--- src/rtl/sdhci_cmd_tx.sv ---
// SD CMD line serial transmitter: builds the 48-bit command token with CRC7 and shifts it out
// on SD clock falling-edge strobes. Optional N_CC gap after each command: SDHCI_CMD_TX_NCC_GAP_EN.
module sdhci_cmd_tx (
  input  logic        clk_i,
  input  logic        rst_ni,
  input  logic        sd_clk_fall_i,
  input  logic        start_i,
  output logic        ready_o,
  input  logic [5:0]  cmd_index_i,
  input  logic [31:0] cmd_arg_i,
  output logic        busy_o,
  output logic        done_o,
  output logic        sd_cmd_en_o,
  output logic        sd_cmd_o
);

  localparam logic [1:0] StIdle      = 2'd0;
  localparam logic [1:0] StWaitFirst = 2'd1;
  localparam logic [1:0] StShift     = 2'd2;
`ifdef SDHCI_CMD_TX_NCC_GAP_EN
  localparam logic [1:0] StGap       = 2'd3;
`endif

  logic [1:0]  state_q, state_d;
  logic [5:0]  cnt_q, cnt_d;
  logic [6:0]  crc_q, crc_d;
  logic [5:0]  idx_q, idx_d;
  logic [31:0] arg_q, arg_d;
  logic        cmd_q, cmd_d;
  logic        en_q, en_d;
  logic        done_q, done_d;
`ifdef SDHCI_CMD_TX_NCC_GAP_EN
  logic [2:0]  gap_q, gap_d;
`endif

  logic [47:0] frame;
  logic [5:0]  bit_pos;
  logic        next_bit;
  logic        fb;
  logic [6:0]  crc_next;

  // CRC field is only read once bits 0..39 have all been folded into crc_q.
  assign frame    = {2'b01, idx_q, arg_q, crc_q, 1'b1};
  assign bit_pos  = 6'd47 - cnt_q;
  assign next_bit = frame[bit_pos];
  assign fb       = next_bit ^ crc_q[6];
  assign crc_next = {crc_q[5:0], 1'b0} ^ (fb ? 7'h09 : 7'h00);

  always_comb begin
    state_d = state_q;
    cnt_d   = cnt_q;
    crc_d   = crc_q;
    idx_d   = idx_q;
    arg_d   = arg_q;
    cmd_d   = cmd_q;
    en_d    = en_q;
    done_d  = 1'b0;
`ifdef SDHCI_CMD_TX_NCC_GAP_EN
    gap_d   = gap_q;
`endif
    unique case (state_q)
      StIdle: begin
        if (start_i) begin
          idx_d   = cmd_index_i;
          arg_d   = cmd_arg_i;
          cnt_d   = 6'd0;
          crc_d   = 7'd0;
          state_d = StWaitFirst;
        end
      end
      StWaitFirst: begin
        if (sd_clk_fall_i) begin
          en_d    = 1'b1;
          cmd_d   = next_bit;
          cnt_d   = cnt_q + 6'd1;
          crc_d   = crc_next;
          state_d = StShift;
        end
      end
      StShift: begin
        // Leave SHIFT one cycle after done so ready never coincides with the done pulse.
        if (done_q) begin
`ifdef SDHCI_CMD_TX_NCC_GAP_EN
          state_d = StGap;
          gap_d   = sd_clk_fall_i ? 3'd1 : 3'd0;
`else
          state_d = StIdle;
`endif
        end else if (sd_clk_fall_i) begin
          if (cnt_q == 6'd48) begin
            en_d   = 1'b0;
            cmd_d  = 1'b1;
            done_d = 1'b1;
          end else begin
            en_d  = 1'b1;
            cmd_d = next_bit;
            cnt_d = cnt_q + 6'd1;
            if (cnt_q < 6'd40) crc_d = crc_next;
          end
        end
      end
`ifdef SDHCI_CMD_TX_NCC_GAP_EN
      StGap: begin
        if (sd_clk_fall_i) begin
          if (gap_q == 3'd7) state_d = StIdle;
          else gap_d = gap_q + 3'd1;
        end
      end
`endif
      default: state_d = StIdle;
    endcase
  end

  always_ff @(posedge clk_i) begin
    if (!rst_ni) begin
      state_q <= StIdle;
      cnt_q   <= 6'd0;
      crc_q   <= 7'd0;
      idx_q   <= 6'd0;
      arg_q   <= 32'd0;
      cmd_q   <= 1'b1;
      en_q    <= 1'b0;
      done_q  <= 1'b0;
`ifdef SDHCI_CMD_TX_NCC_GAP_EN
      gap_q   <= 3'd0;
`endif
    end else begin
      state_q <= state_d;
      cnt_q   <= cnt_d;
      crc_q   <= crc_d;
      idx_q   <= idx_d;
      arg_q   <= arg_d;
      cmd_q   <= cmd_d;
      en_q    <= en_d;
      done_q  <= done_d;
`ifdef SDHCI_CMD_TX_NCC_GAP_EN
      gap_q   <= gap_d;
`endif
    end
  end

  assign ready_o     = (state_q == StIdle);
  assign busy_o      = !ready_o;
  assign done_o      = done_q;
  assign sd_cmd_en_o = en_q;
  assign sd_cmd_o    = cmd_q;

endmodule

--- config.mk ---
export PLATFORM = ihp-sg13g2
export DESIGN_NAME = sdhci_cmd_tx
export DESIGN_NICKNAME = d
export VERILOG_FILES = /design/src/rtl/sdhci_cmd_tx.sv
export SDC_FILE = /design/constraint.sdc
export NUM_CORES = 1
export LEC_CHECK = 0
export BUFFER_PORTS_ARGS = -buffer_cell sg13g2_buf_2
export CAP_MARGIN = 20
export CORE_MARGIN = 17
export CORE_UTILIZATION = 60
export DETAILED_ROUTE_END_ITERATION = 10
export GPL_TIMING_DRIVEN = 0
export MAX_ROUTING_LAYER = Metal4
export PLACE_DENSITY = 0.91
export REMOVE_ABC_BUFFERS = 1
export SYNTH_ARGS = -nofsm -noshare
export SYNTH_HDL_FRONTEND = slang
export SYNTH_SLANG_ARGS = --single-unit
--- constraint.sdc ---
create_clock -name clk_i -period 1.8 [get_ports clk_i]
set_input_delay 0.45 -clock clk_i [delete_from_list [all_inputs] [get_ports clk_i]]
set_output_delay 0.45 -clock clk_i [all_outputs]
set_load 0.1 [all_outputs]
==> results of run 1 <==
[worst min-delay path by stage]
stage / endpoint / slack (ns)
after floorplan: crc_q[0] / 0.27
after global placement: idx_q[4] / 0.28
after detailed placement: arg_q[25] / 0.29
after CTS: arg_q[25] / 0.30
after global routing: arg_q[15] / 0.32
final: idx_q[0] / 0.30
[power groups by stage]
| stage | logic (W) | registers [W] | clock network, W |
|---|---|---|---|
| final | 0.000346 | 0.00178 | 0.000449 |
| after global placement | 0.000276 | 0.00181 | 0 |
| after detailed placement | 0.000324 | 0.00180 | 0 |
| after global routing | 0.000376 | 0.00178 | 0.000504 |
| after CTS | 0.000332 | 0.00178 | 0.000458 |
| after floorplan | 0.000188 | 0.00182 | 0 |
[layout by cell type (no fill, tap or decap)]
cell type,instances
dfrbpq_1,56
tiehi,56
nand2_1,51
a21oi_1,51
nand3_1,48
buf_2,48
buf_1,37
nand2b_1,19
nor2_1,12
o21ai_1,11
buf_4,11
inv_1,7
mux4_1,6
nor2b_1,5
nor3_1,5
or2_1,4
a22oi_1,4
nand4_1,4
xnor2_1,4
and2_1,3
a21o_1,3
mux2_1,3
xor2_1,3
and3_1,2
nor4_1,1
nor2b_2,1
inv_2,1
nand3b_1,1
and4_1,1
or4_1,1
nor2_2,1
buf_8,1
[per-layer routing]
metal,global-route usage,vias up,wire [um]
Metal3,0.126,89,4330
Metal5,-,-,0
Metal1,-,1404,-
Metal4,0.00247,0,488
Metal2,0.241,1218,5910
[cell type report]
class / count / area, um^2 / area share
Sequential cell: 56 / 2740 / 0.424
Timing Repair Buffer: 88 / 757 / 0.117
Multi-Input combinational cell: 244 / 2390 / 0.370
Tie cell: 56 / 406 / 0.0628
Clock buffer: 9 / 131 / 0.0202
Inverter: 8 / 45.4 / 0.00700
[sequential cells by signal, indices dropped and copies added, names as in the netlist]
register and count:
sd_cmd_o 1, crc_q 7, done_o 1, idx_q 6
cnt_q 6, sd_cmd_en_o 1, arg_q 32, state_q 2
[critical path: cells and delay by family (launching register included)]
kind                   cells  cell delay [ns]
buffers and inverters      5             0.63
DFF                        1             0.23
and+or+nand+nor            1             0.13
[metrics by stage]
step	utilization	hold slack [ns]
after floorplan	-	0.270
after global placement	0.693	0.284
after detailed placement	0.726	0.290
after CTS	0.743	0.303
after global routing	0.747	0.320
final	0.747	0.302
[logic make-up (layout without fill, tap and decap cells)]
group | after synthesis | after routing | synth area share
flip-flops | 56 | 56 | 0.494
AND/OR/NAND/NOR | 159 | 159 | 0.246
AO/OA/AOI/OAI | 69 | 69 | 0.116
other | 1 | 56 | 0.00131
buffers and inverters | 36 | 105 | 0.0738
XOR/XNOR | 7 | 7 | 0.0183
multiplexers | 9 | 9 | 0.0510
[timing repair]
item	CTS	global route
setup endpoints to repair	1	4
hold buffers	0	0
setup buffers	0	3
gates resized for setup	3	3
pin swaps	0	1
==> flow_summary.yaml, run 1 <==
status:
  run_status: "complete, no violations"
min_path:
  holdPathStages: 2
  hp-start: "idx_q[0]"
  hold_path.class: "reg -> reg"
place:
  place.detailed.hpwl_mm: 8.41
  dp_cells: 449
  gp_congestion: 0.617
  dpl_cell_area_mm2: 0.00629
  port_buffers: 46
  dp_slack_ns: -0.193
sta:
  finalHoldViolations: 0
  setup_viol: 0
  finalSetupTns_ns: 0
  worst_slack_ns: 0.109
  post-route-min-period_ns: 1.69
  slew_headroom: 0.901
  timing.final.crit_share: 0.939
  fin_skew_ns: 0.00886
  max_freq_mhz: 591
  rsz0062_at_grt: "false"
  drv_fanout: 0
  worst_pin_slew_ns: 0.249
  slew_violations: 0
power_and_ir_drop:
  pwr-share-seq: 0.691
  pwr-share-clk: 0.174
  switching_share: 0.192
  power.density_mw_per_mm2: 397
  power_leakage_nw: 166
  combPwrFrac: 0.135
  internal_power_w: 0.00208
  irDropWorstVdd_uv: 3830
  power.switching_w: 0.000493
  power.total_w: 0.00257
setup_path:
  worstPathMaxFanout: 8
  endpoint: "ready_o"
  worst_path_max_delay_cell: "dfrbpq_1"
  path_class: "reg -> out"
  required_ns: 1.35
  r2r_slack_ns: 0.12
  rr_startpoint: "cnt_q[1]"
  slowest_delay_ns: 0.23
  path_cells: "or2_1, inv_1, buf_1, buf_4, buf_2, buf_8"
  cp.arrival_ns: 1.24
  timing.rr.end: "crc_q[0]"
  critPathCaptureType: "output port"
  start_kind: "flop"
  rr_worst_depth: 10
  crit_start: "state_q[0]"
global_routing:
  grt_usage: 0.124
  grt_pass1_vias: 2734
  grt_antenna_before_repair: 0
  grt_pass1_wl_mm: 17.1
  grt_max_degree: 9
  grt-ovfl-total: 0
clocking:
  cts_buffers: 9
  cts_tree: "built"
  cts_buffer_depth: 2
  path_clk_slew_ns: 0.05
  clockRootBuffer: "buf_4"
  insertion_delay_ns: 0.24
  cts_htree_levels: 3
  cts_sinks: 56
floorplanning:
  die_w_um: 130
  die_height_um: 130
  core-area_mm2: 0.00867
  start_util: 0.641
  io-pin-count: 47
  placementRows: 24
  tapCellCount: 0
  dieArea_mm2: 0.0170
routing:
  detailroute.via_count: 2711
  avgRoutedWirePerCell_um: 23.3
  wl_mm: 10.7
  viasPerCell: 5.88
  drc_errors: 0
  first_pass_iters: 4
  postRouteAntennaNets: 0
  drt_iter0_markers: 189
layout:
  antennaDiodeCount: 0
  num-fill-cells: 400
  nets: 505
  stdcell_count: 461
  syn_to_final_growth_pct: 16.6
  design_area_mm2: 0.00648
  drive_gt1_frac: 0.137
logic_synthesis:
  synth.yosys.warnings: 1
  synth_cell_types: 32
  synth_ff_type: "dfrbpq_1"
  synth_top_area_frac: 0.494
  synth.area.top_cells: "dfrbpq_1 49%, a21oi_1 8.3%, nand3_1 7.8%, nand2_1 6.7%, mux4_1 4.1%"
  synthCells: 337
  yosysMostFrequentCell: "dfrbpq_1"
  synth_area_mm2: 0.00555
  yosys-top-cells-count: "56 x dfrbpq_1, 51 x a21oi_1, 51 x nand2_1"
  ys_ff_latch: 56
  synth_top_area_cell: "dfrbpq_1"
  syn_area_per_cell_um2: 16.5
  yosysSeqAreaShare: 0.494
flow_run:
  maxCapViolCount: 0
No activity file was read; power rests on OpenSTA's default activity.
==> run 2: changes to the inputs <==
--- a/config.mk
+++ b/config.mk
@@ -9,6 +9,7 @@
 export CAP_MARGIN = 20
 export CORE_MARGIN = 17
 export CORE_UTILIZATION = 60
+export CTS_BUF_LIST = sg13g2_buf_16
 export DETAILED_ROUTE_END_ITERATION = 10
 export GPL_TIMING_DRIVEN = 0
 export MAX_ROUTING_LAYER = Metal4
==> run 2 against run 1 <==
- wire length up 1.1%
- non-clock buffer count unchanged
- largest cell class unchanged
- critical endpoint unchanged
- highest routed layer unchanged
- cell count is the same
- die area unchanged
- critical path type unchanged
- flip-flop and latch count unchanged
==> flow_summary.yaml, run 2 (synthesis gave the netlist of run 1 again) <==
floorplanning:
  die_w_um: 130
  start_util: 0.641
  io-pin-count: 47
  core-area_mm2: 0.00867
  placementRows: 24
  dieArea_mm2: 0.0170
  die_height_um: 130
  tapCellCount: 0
sta:
  slew_violations: 0
  max_freq_mhz: 600
  worst_pin_slew_ns: 0.249
  finalSetupTns_ns: 0
  drv_fanout: 0
  slew_headroom: 0.901
  fin_skew_ns: 0.00404
  post-route-min-period_ns: 1.67
  setup_viol: 0
  timing.final.crit_share: 0.926
  finalHoldViolations: 0
setup_path:
  cp.arrival_ns: 1.22
  worstPathMaxFanout: 8
  required_ns: 1.35
  start_kind: "flop"
  critPathCaptureType: "output port"
  path_class: "reg -> out"
clocking:
  cts_tree: "built"
  path_clk_slew_ns: 0.02
  insertion_delay_ns: 0.16
  clockRootBuffer: "buf_16"
  cts_buffer_depth: 2
  cts_sinks: 56
  cts_buffers: 9
  hold_buffers: 0
  cts_htree_levels: 3
power_and_ir_drop:
  power.density_mw_per_mm2: 476
  irDropWorstVdd_uv: 5680
  power_leakage_nw: 163
layout:
  nets: 505
  stdcell_count: 461
  syn_to_final_growth_pct: 21.4
  antennaDiodeCount: 0
  top_register: "arg_q"
  reg.largest.list: "arg_q (32), crc_q (7)"
  design_area_mm2: 0.00674
  drive_gt1_frac: 0.139
  final_cell_mix: "56 x dfrbpq_1, 56 x tiehi, 51 x nand2_1, 51 x a21oi_1, 50 x buf_2"
  largest_register_ff_count: 32
  num-fill-cells: 359
place:
  place.detailed.hpwl_mm: 8.41
  dp_cells: 449
  gp_congestion: 0.617
  dpl_cell_area_mm2: 0.00629
  port_buffers: 46
routing:
  wl_metal3_mm: 4.39
  viasPerCell: 5.94
  wl_mm: 10.8
  first_pass_iters: 4
  postRouteAntennaNets: 0
  wl_metal4_um: 469
  drt_iter0_markers: 210
  drc_errors: 0
  avgRoutedWirePerCell_um: 23.5
  top_layer: "Metal4"
  wl_metal2_mm: 5.99
  detailroute.via_count: 2740
global_routing:
  grt_pass1_vias: 2752
  grt_max_degree: 9
  grt_antenna_before_repair: 0
  grt-ovfl-total: 0
  grt_pass1_wl_mm: 17.2
  grt_usage: 0.124
status:
  run_status: "complete, no violations"
flow_run:
  maxCapViolCount: 0
min_path:
  hold_path.class: "reg -> reg"
-- run 2: changes by cell type in the layout (fill, tap and decap cells not counted) --
cell	previous run	this run
buf_1	37	36
buf_16	0	9
buf_2	48	50
buf_4	11	2
buf_8	1	0
-- run 2: metal layers --
metal   up-vias  GRT usage
Metal1     1404          -
Metal2     1268      0.235
Metal3       68      0.128
Metal4        0    0.00658
Metal5        -          -
-- run 2: layout make-up --
type                            instances  area (um^2)  share of cell area
Timing Repair Buffer                   88          744               0.110
Sequential cell                        56         2740               0.407
Multi-Input combinational cell        244         2390               0.355
Tie cell                               56          406              0.0603
Inverter                                8         45.4             0.00673
Clock buffer                            9          408              0.0606
-- run 2: worst max-delay path, cell delays in order, from the launching register on --
cell	delay, ns
dfrbpq_1	0.21
or2_1	0.13
inv_1	0.03
buf_1	0.17
buf_2	0.18
buf_2	0.15
buf_4	0.19
-- run 2: repair_timing --
item | in CTS | in global routing
resized for setup | 2 | 3
pin swaps | 1 | 0
cloned | 0 | 0
endpoints found under the setup margin | 3 | 4
endpoints found under the hold margin | 0 | 0
setup buffers | 2 | 1
-- run 2: path summary, 6_finish.rpt --
path                            startpoint        to  slack [ns]  depth (start not counted)
worst min-delay path              idx_q[0]  idx_q[0]        0.29                          2
worst min register to register    idx_q[0]  idx_q[0]        0.29                          2
worst max register to register    cnt_q[1]  crc_q[0]        0.15                         10
worst max-delay path            state_q[1]   ready_o        0.13                          6
-- run 2: report_power, final --
group / switching [W] / total, W / internal [W]
combinational: 0.000204 / 0.000340 / 0.000136
sequential: 0.0000220 / 0.00179 / 0.00177
clock: 0.000354 / 0.00108 / 0.000727
total: 0.000580 / 0.00321 / 0.00263
-- run 2: stage by stage --
step                setup WS (ns)  total power [W]  hold slack, ns  utilization
floorplan                  -0.864          0.00200           0.270            -
global placement           -0.711          0.00209           0.284        0.693
detailed placement         -0.193          0.00213           0.290        0.726
CTS                        0.0555          0.00321           0.296        0.776
global route            -0.000263          0.00330           0.310        0.778
finish                      0.133          0.00321           0.295        0.778
==> run 3: changes to the inputs <==
--- a/config.mk
+++ b/config.mk
@@ -5,15 +5,15 @@
 export SDC_FILE = /design/constraint.sdc
 export NUM_CORES = 1
 export LEC_CHECK = 0
-export BUFFER_PORTS_ARGS = -buffer_cell sg13g2_buf_2
 export CAP_MARGIN = 20
 export CORE_MARGIN = 17
 export CORE_UTILIZATION = 60
 export CTS_BUF_LIST = sg13g2_buf_16
 export DETAILED_ROUTE_END_ITERATION = 10
+export DONT_BUFFER_PORTS = 1
 export GPL_TIMING_DRIVEN = 0
 export MAX_ROUTING_LAYER = Metal4
-export PLACE_DENSITY = 0.91
+export PLACE_DENSITY = 0.85
 export REMOVE_ABC_BUFFERS = 1
 export SYNTH_ARGS = -nofsm -noshare
 export SYNTH_HDL_FRONTEND = slang
==> run 3 against run 2 <==
- clock power about the same
- register-to-register slack got worse by 0.04 ns
- combinational power decreased by 19%
- largest cell class unchanged
==> flow_summary.yaml, run 3 (synthesis gave the netlist of run 1 again) <==
status:
  run_status: "complete, no violations"
global_routing:
  grt-ovfl-total: 0
  grt_max_degree: 42
  grt_usage: 0.112
  grt_antenna_before_repair: 0
  grt_pass1_wl_mm: 15.7
  grt_pass1_vias: 2434
setup_path:
  worstPathMaxFanout: 8
  path_class: "reg -> reg"
  required_ns: 1.83
  critPathCaptureType: "flop"
  r2r_slack_ns: 0.11
  rr_worst_depth: 9
  start_kind: "flop"
  cp.arrival_ns: 1.72
flow_run:
  maxCapViolCount: 0
place:
  port_buffers: 0
  dp_cells: 398
  place.detailed.hpwl_mm: 7.58
  gp_congestion: 0.615
routing:
  postRouteAntennaNets: 0
  detailroute.via_count: 2459
  avgRoutedWirePerCell_um: 24.1
  first_pass_iters: 4
  wl_mm: 9.85
  drt_iter0_markers: 149
  wl_metal4_um: 315
  drc_errors: 0
  wl_metal2_mm: 5.37
  wl_metal3_mm: 4.16
  viasPerCell: 6.03
sta:
  fin_skew_ns: 0.00234
  finalHoldViolations: 0
  finalSetupTns_ns: 0
  rsz0062_at_grt: "false"
  worst_pin_slew_ns: 0.437
  drv_fanout: 0
  max_freq_mhz: 592
  post-route-min-period_ns: 1.69
  slew_headroom: 0.826
  slew_violations: 0
  setup_viol: 0
  timing.final.crit_share: 0.939
clocking:
  clockRootBuffer: "buf_16"
  hold_buffers: 0
  cts_tree: "built"
  cts_buffers: 9
  path_clk_slew_ns: 0.02
  cts_sinks: 56
  insertion_delay_ns: 0.16
  cts_htree_levels: 3
  cts_buffer_depth: 2
floorplanning:
  io-pin-count: 47
  die_w_um: 130
  die_height_um: 130
  dieArea_mm2: 0.0170
  start_util: 0.641
  core-area_mm2: 0.00867
  placementRows: 24
  tapCellCount: 0
layout:
  largest_register_ff_count: 32
  layout_commonest_cell: "tiehi"
  antennaDiodeCount: 0
  postLayoutCoreUtil: 0.723
  stdcell_count: 408
  nets: 452
  reg.largest.list: "arg_q (32), crc_q (7)"
  top_register: "arg_q"
  syn_to_final_growth_pct: 12.9
  final_cell_mix: "56 x tiehi, 55 x dfrbpq_1, 51 x nand2_1, 51 x a21oi_1, 48 x nand3_1"
  drive_gt1_frac: 0.0466
min_path:
  holdPathStages: 2
  hold_path.class: "reg -> reg"
power_and_ir_drop:
  power.density_mw_per_mm2: 502
  irDropWorstVdd_uv: 10300
  power_leakage_nw: 183
==> run 3: cell count changes in the layout (fill, tap and decap cells not counted), sizes merged <==
cell  before  now
buf       97   44
==> run 3: path summary, 6_finish.rpt <==
kind	to	from
min reg2reg	arg_q[12]	arg_q[12]
max	arg_q[5]	state_q[1]
min	arg_q[12]	arg_q[12]
max reg2reg	arg_q[5]	state_q[1]
==> run 3: through the flow <==
step	hold slack, ns	power [W]	worst slack, ns	cell area, um^2
2_1_floorplan	0.270	0.00200	-0.864	5590
3_3_place_gp	0.286	0.00205	-1.59	5590
3_5_place_dp	0.289	0.00208	-0.115	5840
4_1_cts	0.296	0.00315	0.0505	6250
5_1_grt	0.305	0.00323	0.0161	6270
6_report	0.295	0.00314	0.110	6270
==> run 3: routing by layer <==
metal	up-vias	global-route usage	part of all wire
Metal2	1098	0.218	0.55
Metal1	1300	-	-
Metal3	61	0.117	0.42
Metal5	-	-	0
Metal4	0	0	0.032
==> run 3: final cells by class <==
type	instances	area (um^2)
repair buffers	35	269
clock buffers	9	408
flip-flops and latches	56	2750
tie cells	56	406
multi-input cells	244	2400
fillers	397	2400
inverters	8	45.4
==> run 3: critical path: stages, from the launching register on <==
cell and delay, ns:
dfrbpq_1 0.22, or2_2 0.26, inv_1 0.13, buf_1 0.19, nand2_1 0.07, buf_1 0.14
buf_1 0.17, buf_2 0.17, nand2_1 0.10, a21oi_1 0.09
==> run 3: repair_timing <==
action | CTS | global route
cloned | 0 | 0
pin swaps | 0 | 1
setup buffers | 0 | 1
setup endpoints to repair | 26 | 25
gates resized for setup | 2 | 4
==> run 3: where the power goes <==
part | switching, W | internal, W
Combinational | 0.000169 | 0.000106
Sequential | 0.0000351 | 0.00177
Clock | 0.000339 | 0.000726
